--- src/rtl/imem_loader.sv ---
// Byte-stream to IMEM word loader: packs little-endian bytes into IMEM_W-bit words
// and writes them to consecutive addresses from 0 while holding the core in reset.
module imem_loader #(
    parameter int IMEM_ADDR_W = 5,
    parameter int IMEM_W      = 32,
    parameter int DEPTH       = 10
) (
    input  logic                   clk,
    input  logic                   rst_n,
    input  logic                   start,
    input  logic                   abort,
    input  logic [IMEM_ADDR_W:0]   len,
    input  logic                   byte_valid,
    input  logic [7:0]             byte_data,
    output logic                   byte_ready,
    output logic                   we,
    output logic [IMEM_ADDR_W-1:0] waddr,
    output logic [IMEM_W-1:0]      wdata,
    output logic                   cpu_hold,
    output logic                   busy,
    output logic                   done,
    output logic                   err,
    output logic [1:0]             dbg_state
);

    // Handshake: a byte moves on a rising edge when byte_valid && byte_ready;
    // byte_ready is registered and only ever high in RECV.

    localparam int BPW    = IMEM_W / 8;
    localparam int BCNT_W = (BPW > 1) ? $clog2(BPW) : 1;

    typedef enum logic [1:0] {
        S_IDLE  = 2'd0,
        S_RECV  = 2'd1,
        S_WRITE = 2'd2,
        S_DONE  = 2'd3
    } state_t;

    state_t                r_state;
    logic [BCNT_W-1:0]     r_bcnt;
    logic [IMEM_ADDR_W:0]  r_len;

    logic                  w_xfer;
    logic                  w_last;
    logic                  w_len_ok;
    logic [IMEM_ADDR_W:0]  w_waddr_inc;

    assign w_xfer      = byte_valid && byte_ready;
    assign w_last      = (r_bcnt == BCNT_W'(BPW - 1));
    assign w_len_ok    = (len != '0) && (int'(len) <= DEPTH);
    assign w_waddr_inc = {1'b0, waddr} + 1'b1;
    assign dbg_state   = r_state;

    always_ff @(posedge clk or negedge rst_n) begin
        if (!rst_n) begin
            r_state    <= S_IDLE;
            r_bcnt     <= '0;
            r_len      <= '0;
            byte_ready <= 1'b0;
            we         <= 1'b0;
            waddr      <= '0;
            wdata      <= '0;
            cpu_hold   <= 1'b0;
            busy       <= 1'b0;
            done       <= 1'b0;
            err        <= 1'b0;
        end else begin
            we <= 1'b0;
            case (r_state)
                S_IDLE, S_DONE: begin
                    if (start && !abort) begin
                        r_len  <= len;
                        waddr  <= '0;
                        r_bcnt <= '0;
                        if (w_len_ok) begin
                            r_state    <= S_RECV;
                            byte_ready <= 1'b1;
                            busy       <= 1'b1;
                            cpu_hold   <= 1'b1;
                            done       <= 1'b0;
                            err        <= 1'b0;
                        end else begin
                            r_state    <= S_DONE;
                            byte_ready <= 1'b0;
                            busy       <= 1'b0;
                            cpu_hold   <= 1'b0;
                            done       <= 1'b1;
                            err        <= 1'b1;
                        end
                    end
                end
                S_RECV: begin
                    if (abort) begin
                        // Abort beats a coinciding last byte, so no write is issued.
                        r_state    <= S_IDLE;
                        r_bcnt     <= '0;
                        byte_ready <= 1'b0;
                        busy       <= 1'b0;
                        cpu_hold   <= 1'b0;
                        done       <= 1'b0;
                        err        <= 1'b0;
                    end else if (w_xfer) begin
                        for (int i = 0; i < BPW; i++) begin
                            if (r_bcnt == BCNT_W'(i)) begin
                                wdata[8*i +: 8] <= byte_data;
                            end
                        end
                        if (w_last) begin
                            r_state    <= S_WRITE;
                            r_bcnt     <= '0;
                            byte_ready <= 1'b0;
                            we         <= 1'b1;
                        end else begin
                            r_bcnt <= r_bcnt + 1'b1;
                        end
                    end
                end
                S_WRITE: begin
                    if (abort) begin
                        r_state    <= S_IDLE;
                        byte_ready <= 1'b0;
                        busy       <= 1'b0;
                        cpu_hold   <= 1'b0;
                        done       <= 1'b0;
                        err        <= 1'b0;
                    end else if (w_waddr_inc == r_len) begin
                        // waddr stays on the last written entry so it never passes DEPTH-1.
                        r_state  <= S_DONE;
                        busy     <= 1'b0;
                        cpu_hold <= 1'b0;
                        done     <= 1'b1;
                    end else begin
                        r_state    <= S_RECV;
                        waddr      <= waddr + 1'b1;
                        byte_ready <= 1'b1;
                    end
                end
                default: r_state <= S_IDLE;
            endcase
        end
    end

endmodule

--- config.mk ---
export PLATFORM = ihp-sg13g2
export DESIGN_NAME = imem_loader
export DESIGN_NICKNAME = d
export VERILOG_FILES = /design/src/rtl/imem_loader.sv
export SDC_FILE = /design/constraint.sdc
export NUM_CORES = 1
export LEC_CHECK = 0
export BUFFER_PORTS_ARGS = -buffer_cell sg13g2_buf_2
export CAP_MARGIN = 20
export CORE_AREA = 20 20 117 120
export CTS_CLUSTER_DIAMETER = 150
export DETAILED_ROUTE_END_ITERATION = 10
export DIE_AREA = 0 0 137 140
export PLACE_DENSITY = 0.76
export SLEW_MARGIN = 20
export SYNTH_ARGS = -nofsm -noshare
export SYNTH_HDL_FRONTEND = slang
export SYNTH_SLANG_ARGS = --single-unit
--- constraint.sdc ---
create_clock -name clk -period 1.4 [get_ports clk]
set_input_delay 0.28 -clock clk [delete_from_list [all_inputs] [get_ports clk]]
set_output_delay 0.28 -clock clk [all_outputs]
set_load 0.02 [all_outputs]
==> metrics.txt, run 1 <==
hpwl dp=6590 microns; CP max stage delay=240 ps; Die ar.=19200 sq um; Slew headroom=89.5%; delay-heaviest family, CP=simple AND/OR/NAND/NOR gates; CTS tree=built; vias in the first global route=1943; max-fanout violation count=0; crit path capture type=flip-flop; syn nets=228; WP data required=1510 ps; #FFs+latches synth=52; per-cell routed wire length=26.6 microns; slowest CP cell=nor3_2; Area Growth Syn to Fin=22.3%; Seq/Total Area, Yosys=58.1%; Final Setup Violations=0; clk root buf=buf_4; WL final=8340 microns; via count=1856; Rows=25; buffers and inverters on the worst path=1; startpoint types=flip-flop; TritonCTS Sinks=52; Min-Delay Path Class=input port to flip-flop; Antenna Nets Post-Route=0; Buffers on Ports=63; most frequent cells in the layout=70 x buf_2, 51 x dfrbpq_1, 37 x mux2_1; commonest register cell after synthesis=dfrbpq_1; fin crit share=92.6%; Final nets=330; Cell Chain, Critical Path=xnor2_1 > nor2b_1 > a221oi_1 > nor3_2 > buf_2 > a21oi_1 > a21oi_1; critical path class=flip-flop to flip-flop; max cap viols=0; largest net degree at the start of global routing=9; initial drt markers=103; status=finished, final reports clean; Metal2 GRT Util=14.3%; Worst R2R Setup Slack=100 ps; Most Frequent Cell on Critical Path=a21oi_1; Vias/cell=5.93; GR Overflow Total=0; LEAKAGE=269 nW; Pwr per Cell Area=856 nW/um^2; Metal4 Use GR=0%; initial antenna violation count=0; total track usage=5.96%; Avg Cell Area, Syn=21.0 sq um; Hold Violations, Final=0; Die Wd=137 microns; Final GP Congestion=0.561; Post-CTS Hold Buffers=0; ant diodes=0; CP arrival=1410 ps; sequential cell area=2550 sq um; CTS Buf Count=9; placeable core area=9120 sq um; Chip Height=140 microns; Multi-input gate area=1730 sq um; starting utilization of the core area=48.1%; worst hold slack=230 ps; Tmin final=1300 ps; Netlist cell types=32; Synth area leader=dfrbpq_1; GRT Metal3 Usage=10.1%; H-tree depth=3; Peak VDD IR=0.00692 V; Clock Latency Late Sink=230 ps; drt first pass iters=4; filler cell count=469; share of cells above drive strength 1=29.4%; final slew viol count=0; YS warnings=1; Syn Inst Count=209; Clock Skews=7.56 ps; Netlist Area Pre-Place=4390 sq um; Worst-Margin Slew=264 ps; fmax=771 MHz; DRC=0; Final Power=0.00459 W; Core Util, Final=58.8%; maximum clock insertion buffer count=2; Synth top area share=58.1%; commonest non-fill, non-tap cell in the layout=buf_2; global route hottest layer=Metal2; synth top area cells=dfrbpq_1 58%, mux2_1 15%, o21ai_1 3.1%; CP max FO=7; # IOs=64; Tap Count=0; first-pass GRT wire length=12600 microns; clock transition at the registers of the reported paths=50 ps
-- layout make-up --
cell class / count / share of cell area [%]
multi-input combinational: 143 / 32.3
sequential: 52 / 47.5
clock inverter: 4 / 0.406
clock buffer: 9 / 2.44
timing repair buffer: 96 / 16.4
inverter: 9 / 0.913
-- cells in the mapped netlist, types with 3 or more instances --
library cell / count
and2_1: 3
a21o_1: 3
nand2_1: 13
or2_1: 3
a21oi_1: 8
mux2_1: 37
nor3_2: 3
nand3_1: 6
a22oi_1: 5
nor2_1: 10
dfrbpq_1: 52
nor2b_1: 7
o21ai_1: 15
nand2b_1: 7
inv_1: 9
and4_1: 3
nor4_1: 5
-- final timing paths --
kind | start | to | depth (start not counted)
max reg2reg | waddr[2] | waddr[0] | 7
min | len[4] | r_len[4] | 3
max | waddr[2] | waddr[0] | 7
max in group asynchronous | rst_n | wdata[23] | 3
min in group asynchronous | rst_n | busy | 1
min reg2reg | done | done | 2
-- worst register-to-register path: stages, from the launching register on --
cell and delay, ps:
dfrbpq_1 230, xnor2_1 150, nor2b_1 150, a221oi_1 110
nor3_2 240, buf_2 160, a21oi_1 60, a21oi_1 70
-- through the flow --
| step | TNS, ps | area (sq um) | std cells | worst slack, ps |
|---|---|---|---|---|
| 5_1_grt | -0.929 | 5360 | 313 | -0.929 |
| 2_1_floorplan | 0 | 4390 | 209 | 37.7 |
| 6_report | 0 | 5360 | 313 | 104 |
| 3_3_place_gp | 0 | 5100 | 294 | 82.5 |
| 3_5_place_dp | 0 | 5100 | 294 | 8.27 |
| 4_1_cts | 0 | 5260 | 307 | 20.6 |
-- where the power goes --
part | internal, W | switching [W]
combinational | 0.000580 | 0.000676
clock | 0.000246 | 0.000312
sequential | 0.00258 | 0.000200
-- registers in the layout, indices dropped and copies added, names as in the netlist, 2 cells and up --
| name | flops |
|---|---|
| waddr | 5 |
| r_len | 6 |
| wdata | 32 |
| dbg_state | 2 |
| r_bcnt | 2 |
-- cell families (layout without fill, tap and decap cells) --
logic type / count (synthesis) / count (layout) / share of synthesized area (%)
compound gates: 33 / 33 / 7.53
flops: 52 / 52 / 58.1
mux: 37 / 37 / 15.3
xor+xnor: 3 / 3 / 0.993
buf+inv: 14 / 118 / 2.90
simple gates: 70 / 70 / 15.2
-- per-layer routing --
metal / up-vias / wire (microns) / part of all wire, %
Metal5: - / 0 / 0
Metal4: 0 / 210 / 2.5
Metal3: 30 / 3920 / 47
Metal2: 832 / 4210 / 50
Metal1: 994 / - / -
-- repair_timing --
item | 4_1_cts | 5_1_grt
resized for setup | 0 | 3
setup endpoints to repair | 0 | 23
endpoints found under the hold margin | 0 | 0
setup buffers | 0 | 6
Power figures use the tool's default switching activity.
==> inputs of run 2 (changes only) <==
Settings changed: CORE_AREA 20 20 117 120 to 20 20 133 136, DIE_AREA 0 0 137 140 to 0 0 153 156, PLACE_DENSITY 0.76 to unset.
==> metrics.txt, run 2 (same netlist as run 1, synthesis figures left out) <==
most flop-heavy register=wdata; Clock Latency Late Sink=240 ps; Cell Chain, Critical Path=nor2b_2 > and2_1 > nand3_1 > nor3_2 > buf_2 > mux2_1; final slew viol count=0; DRC=0; per-cell routed wire length=28.1 microns; Worst Hold Path EP=r_len[4]; Peak VDD IR=0.0109 V; Min-Delay Path Class=input port to flip-flop; Final GP Congestion=0.526; fin crit share=92.1%; commonest non-fill, non-tap cell in the layout=buf_2; worst hold slack=214 ps; hold_sp=len[4]; largest net degree at the start of global routing=9; drt first pass iters=4; max-fanout violation count=0; WP data required=1520 ps; RR Startpoint=dbg_state[1]; setup ws final=110 ps; Worst R2R Setup Slack=110 ps; Antenna Nets Post-Route=0; slowest CP cell=dfrbpq_1; fmax=775 MHz; Clock Skews=7.86 ps; ant diodes=0; initial drt markers=113; Pwr per Cell Area=870 nW/um^2; CP max stage delay=230 ps; Tmin final=1290 ps; initial antenna violation count=0; Final nets=324; Core Util, Final=42.7%; # IOs=64; startpoint types=flip-flop; crit path capture type=flip-flop; Slew headroom=89.4%; Vias/cell=6.05; Rows=29; TritonCTS Sinks=52; GR Overflow Total=0; Final Setup Violations=0; first-pass GRT wire length=12900 microns; clk root buf=buf_4; critical path class=flip-flop to flip-flop; maximum clock insertion buffer count=2; max FFs per register=32; top flop regs=wdata (32), r_len (6), waddr (5); Buffers on Ports=63; Area Growth Syn to Fin=20.3%; vias in the first global route=1933; Die Wd=153 microns; starting utilization of the core area=35.5%; Chip Height=156 microns; via count=1857; share of cells above drive strength 1=29.0%; Worst-Margin Slew=267 ps; clock transition at the registers of the reported paths=50 ps; FF-to-FF path depth=6; CP max FO=8; RSZ-0062 raised after global routing=false; Die ar.=23900 sq um; H-tree depth=3; CP arrival=1410 ps; hold path depth=3; Cells after DPL=292; Post-CTS Hold Buffers=0; status=finished, final reports clean; LEAKAGE=470 nW; CTS Buf Count=9; Final Power=0.00459 W; total track usage=4.92%; delay-heaviest family, CP=simple AND/OR/NAND/NOR gates; WL final=8620 microns; CTS tree=built; max cap viols=0; buffers and inverters on the worst path=1; filler cell count=756; non-filler cells, final=307; hpwl dp=6760 microns; Tap Count=0; placeable core area=12400 sq um; FF-to-FF End=wdata[0]; most frequent cells in the layout=69 x buf_2, 50 x dfrbpq_1, 37 x mux2_1; Hold Violations, Final=0; pre-CTS setup slack=-25.9 ps
[run 2: worst register-to-register path, stage delays in order (launching register included)]
cell and delay [ps]:
dfrbpq_1 230, nor2b_2 120, and2_1 140, nand3_1 200, nor3_2 100, buf_2 190, mux2_1 200
[run 2: area by class of cell]
type	count	area, sq um	share of cell area (%)
timing repair buffer	90	811	15.4
inverter	9	49.0	0.928
clock inverter	4	21.8	0.413
multi-input combinational	143	1710	32.5
clock buffer	9	131	2.48
sequential	52	2550	48.3
[run 2: per-stage QoR]
stage          area [sq um]  TNS (ps)
6_report               5280         0
5_1_grt                5280         0
4_1_cts                5220         0
3_5_place_dp           5070     -55.7
3_3_place_gp           5070         0
2_1_floorplan          4390         0
[run 2: report_power, final]
part           internal [W]  switching [W]
registers           0.00258       0.000202
clock network      0.000246       0.000318
logic              0.000569       0.000675
total               0.00339        0.00120
[run 2: how the worst max path moves through the flow]
stage | start | to | slack [ps] | depth (start not counted)
after global placement | waddr[2] | waddr[3] | 50 | 7
after detailed placement | waddr[1] | waddr[1] | -30 | 7
after CTS | waddr[2] | waddr[1] | 0.7 | 7
after global routing | dbg_state[1] | wdata[0] | 10 | 6
after floorplan | waddr[0] | busy | 40 | 8
final | dbg_state[1] | wdata[0] | 110 | 6
[run 2: what timing repair did]
action | CTS | global route
pin swaps | 1 | 1
resized for setup | 0 | 4
setup buffers | 0 | 2
endpoints found under the hold margin | 0 | 0
endpoints found under the setup margin | 3 | 21
[run 2: routing by layer]
layer	wire length [microns]	vias to the layer above	share of wire [%]	GRT usage, %
Metal1	-	977	-	-
Metal2	4040	860	47	10.5
Metal3	4530	20	53	9.27
Metal4	54	0	0.63	0
Metal5	0	-	0	0
==> inputs of run 3 (changes only) <==
Settings changed: SETUP_SLACK_MARGIN set to 0.15.
==> metrics.txt, run 3 (same netlist as run 1, synthesis figures left out) <==
first-pass GRT wire length=13700 microns; Cell Chain, Critical Path=and4_2 > and4_1 > nor4_2 > nor3_2 > buf_8 > or2_1 > a21oi_1; fmax=824 MHz; CP max FO=8; H-tree depth=3; # IOs=64; Clk network pwr share=12.6%; RSZ-0062 raised after global routing=true; Chip Height=156 microns; DRC=0; top flop regs=wdata (32), r_len (6), waddr (5); max cap viols=0; fin crit share=86.7%; drt first pass iters=4; Reg power frac=59.0%; Post-CTS Hold Buffers=0; sw power=0.00122 W; placeable core area=12400 sq um; LEAKAGE=463 nW; Die Wd=153 microns; sw frac=25.9%; Area Growth Syn to Fin=25.2%; per-cell routed wire length=27.3 microns; GR Overflow Total=0; Final Setup Violations=0; setup TNS=0 ps; final slew viol count=0; via count=1851; pre-CTS setup slack=27.6 ps; Clock Skews=3.06 ps; slowest CP cell=and4_2; setup ws final=186 ps; total track usage=5.11%; Tap Count=0; Die ar.=23900 sq um; share of cells above drive strength 1=30.6%; commonest non-fill, non-tap cell in the layout=buf_2; CTS tree=built; hpwl dp=6800 microns; Pint=0.00349 W; Min-Delay Path Class=input port to flip-flop; initial drt markers=89; critical path class=flip-flop to flip-flop; clk root buf=buf_4; WP data required=1510 ps; Hold Violations, Final=0; Worst R2R Setup Slack=190 ps; CP max stage delay=220 ps; Logic pwr share=28.4%; Clock Latency Late Sink=230 ps; CTS Buf Count=9; WL final=8840 microns; crit path capture type=flip-flop; most frequent cells in the layout=68 x buf_2, 47 x dfrbpq_1, 37 x mux2_1; most flop-heavy register=wdata; Vias/cell=5.71; maximum clock insertion buffer count=2; Final Power=0.00471 W; Antenna Nets Post-Route=0; clock transition at the registers of the reported paths=50 ps; Buffers on Ports=63; vias in the first global route=2051; Slew headroom=88.2%; Tmin final=1210 ps; Worst-Margin Slew=296 ps; largest net degree at the start of global routing=9; CP arrival=1330 ps; initial antenna violation count=0; TritonCTS Sinks=52; max-fanout violation count=0; Final nets=338; status=finished, final reports clean; Final GP Congestion=0.541; Rows=29; worst hold slack=209 ps; ant diodes=0; max FFs per register=32; Peak VDD IR=0.00623 V; startpoint types=flip-flop; starting utilization of the core area=35.5%; Pwr per Cell Area=857 nW/um^2
run 3: changes by cell type in the layout (fill, tap and decap cells not counted):
| cell | delta |
|---|---|
| buf_1 | +14 |
| buf_8 | +3 |
| dfrbpq_1 | -3 |
| dfrbpq_2 | +3 |
| nor4_1 | -2 |
| nor4_2 | +2 |
| and2_1 | -1 |
| and2_2 | +1 |
| buf_2 | -1 |
| buf_4 | +1 |
| inv_1 | -1 |
| inv_4 | +1 |
run 3: path summary, 6_finish.rpt:
path | from | end | depth (start not counted)
worst max-delay path | waddr[0] | waddr[0] | 7
worst min-delay path | len[4] | r_len[4] | 3
worst max register to register | waddr[0] | waddr[0] | 7
worst min register to register | done | done | 2
max in group asynchronous | rst_n | wdata[1] | 3
min in group asynchronous | rst_n | r_bcnt[0] | 1
run 3: critical path, delay by kind of cell, from the launching register on:
kind / cells / cell delay (ps)
AOI/OAI and AO/OA: 1 / 80
buffers and inverters: 1 / 120
DFF: 1 / 200
and+or+nand+nor: 5 / 700
run 3: repair_timing:
item,4_1_cts,5_1_grt
pin swaps,4,11
setup buffers,13,2
endpoints found under the setup margin,33,35
resized for setup,4,5
run 3: stage by stage:
step	area, sq um	cells	util, %
2_1_floorplan	4400	209	-
3_3_place_gp	5110	293	41.3
3_5_place_dp	5110	293	41.3
4_1_cts	5440	322	44.0
5_1_grt	5490	324	44.4
6_report	5490	324	44.4
run 3: layout make-up:
| class | instances | area [sq um] |
|---|---|---|
| Fill cell | 734 | 6880 |
| Sequential cell | 52 | 2560 |
| Multi-Input combinational cell | 143 | 1740 |
| Timing Repair Buffer | 104 | 967 |
| Clock buffer | 12 | 152 |
| Inverter | 9 | 54.4 |
| Clock inverter | 4 | 21.8 |
run 3: power by group through the flow:
stage               combinational (W)  clock (W)  sequential, W
CTS                           0.00133   0.000618        0.00278
finish                        0.00134   0.000592        0.00278
global route                  0.00146   0.000671        0.00281
detailed placement            0.00123          0        0.00283
global placement              0.00122          0        0.00282
floorplan                    0.000620          0        0.00295
run 3: metal layers:
layer / global-route usage (%) / wire length [microns]
Metal5: 0 / 0
Metal4: 0 / 146
Metal3: 8.27 / 4050
Metal2: 12.7 / 4650
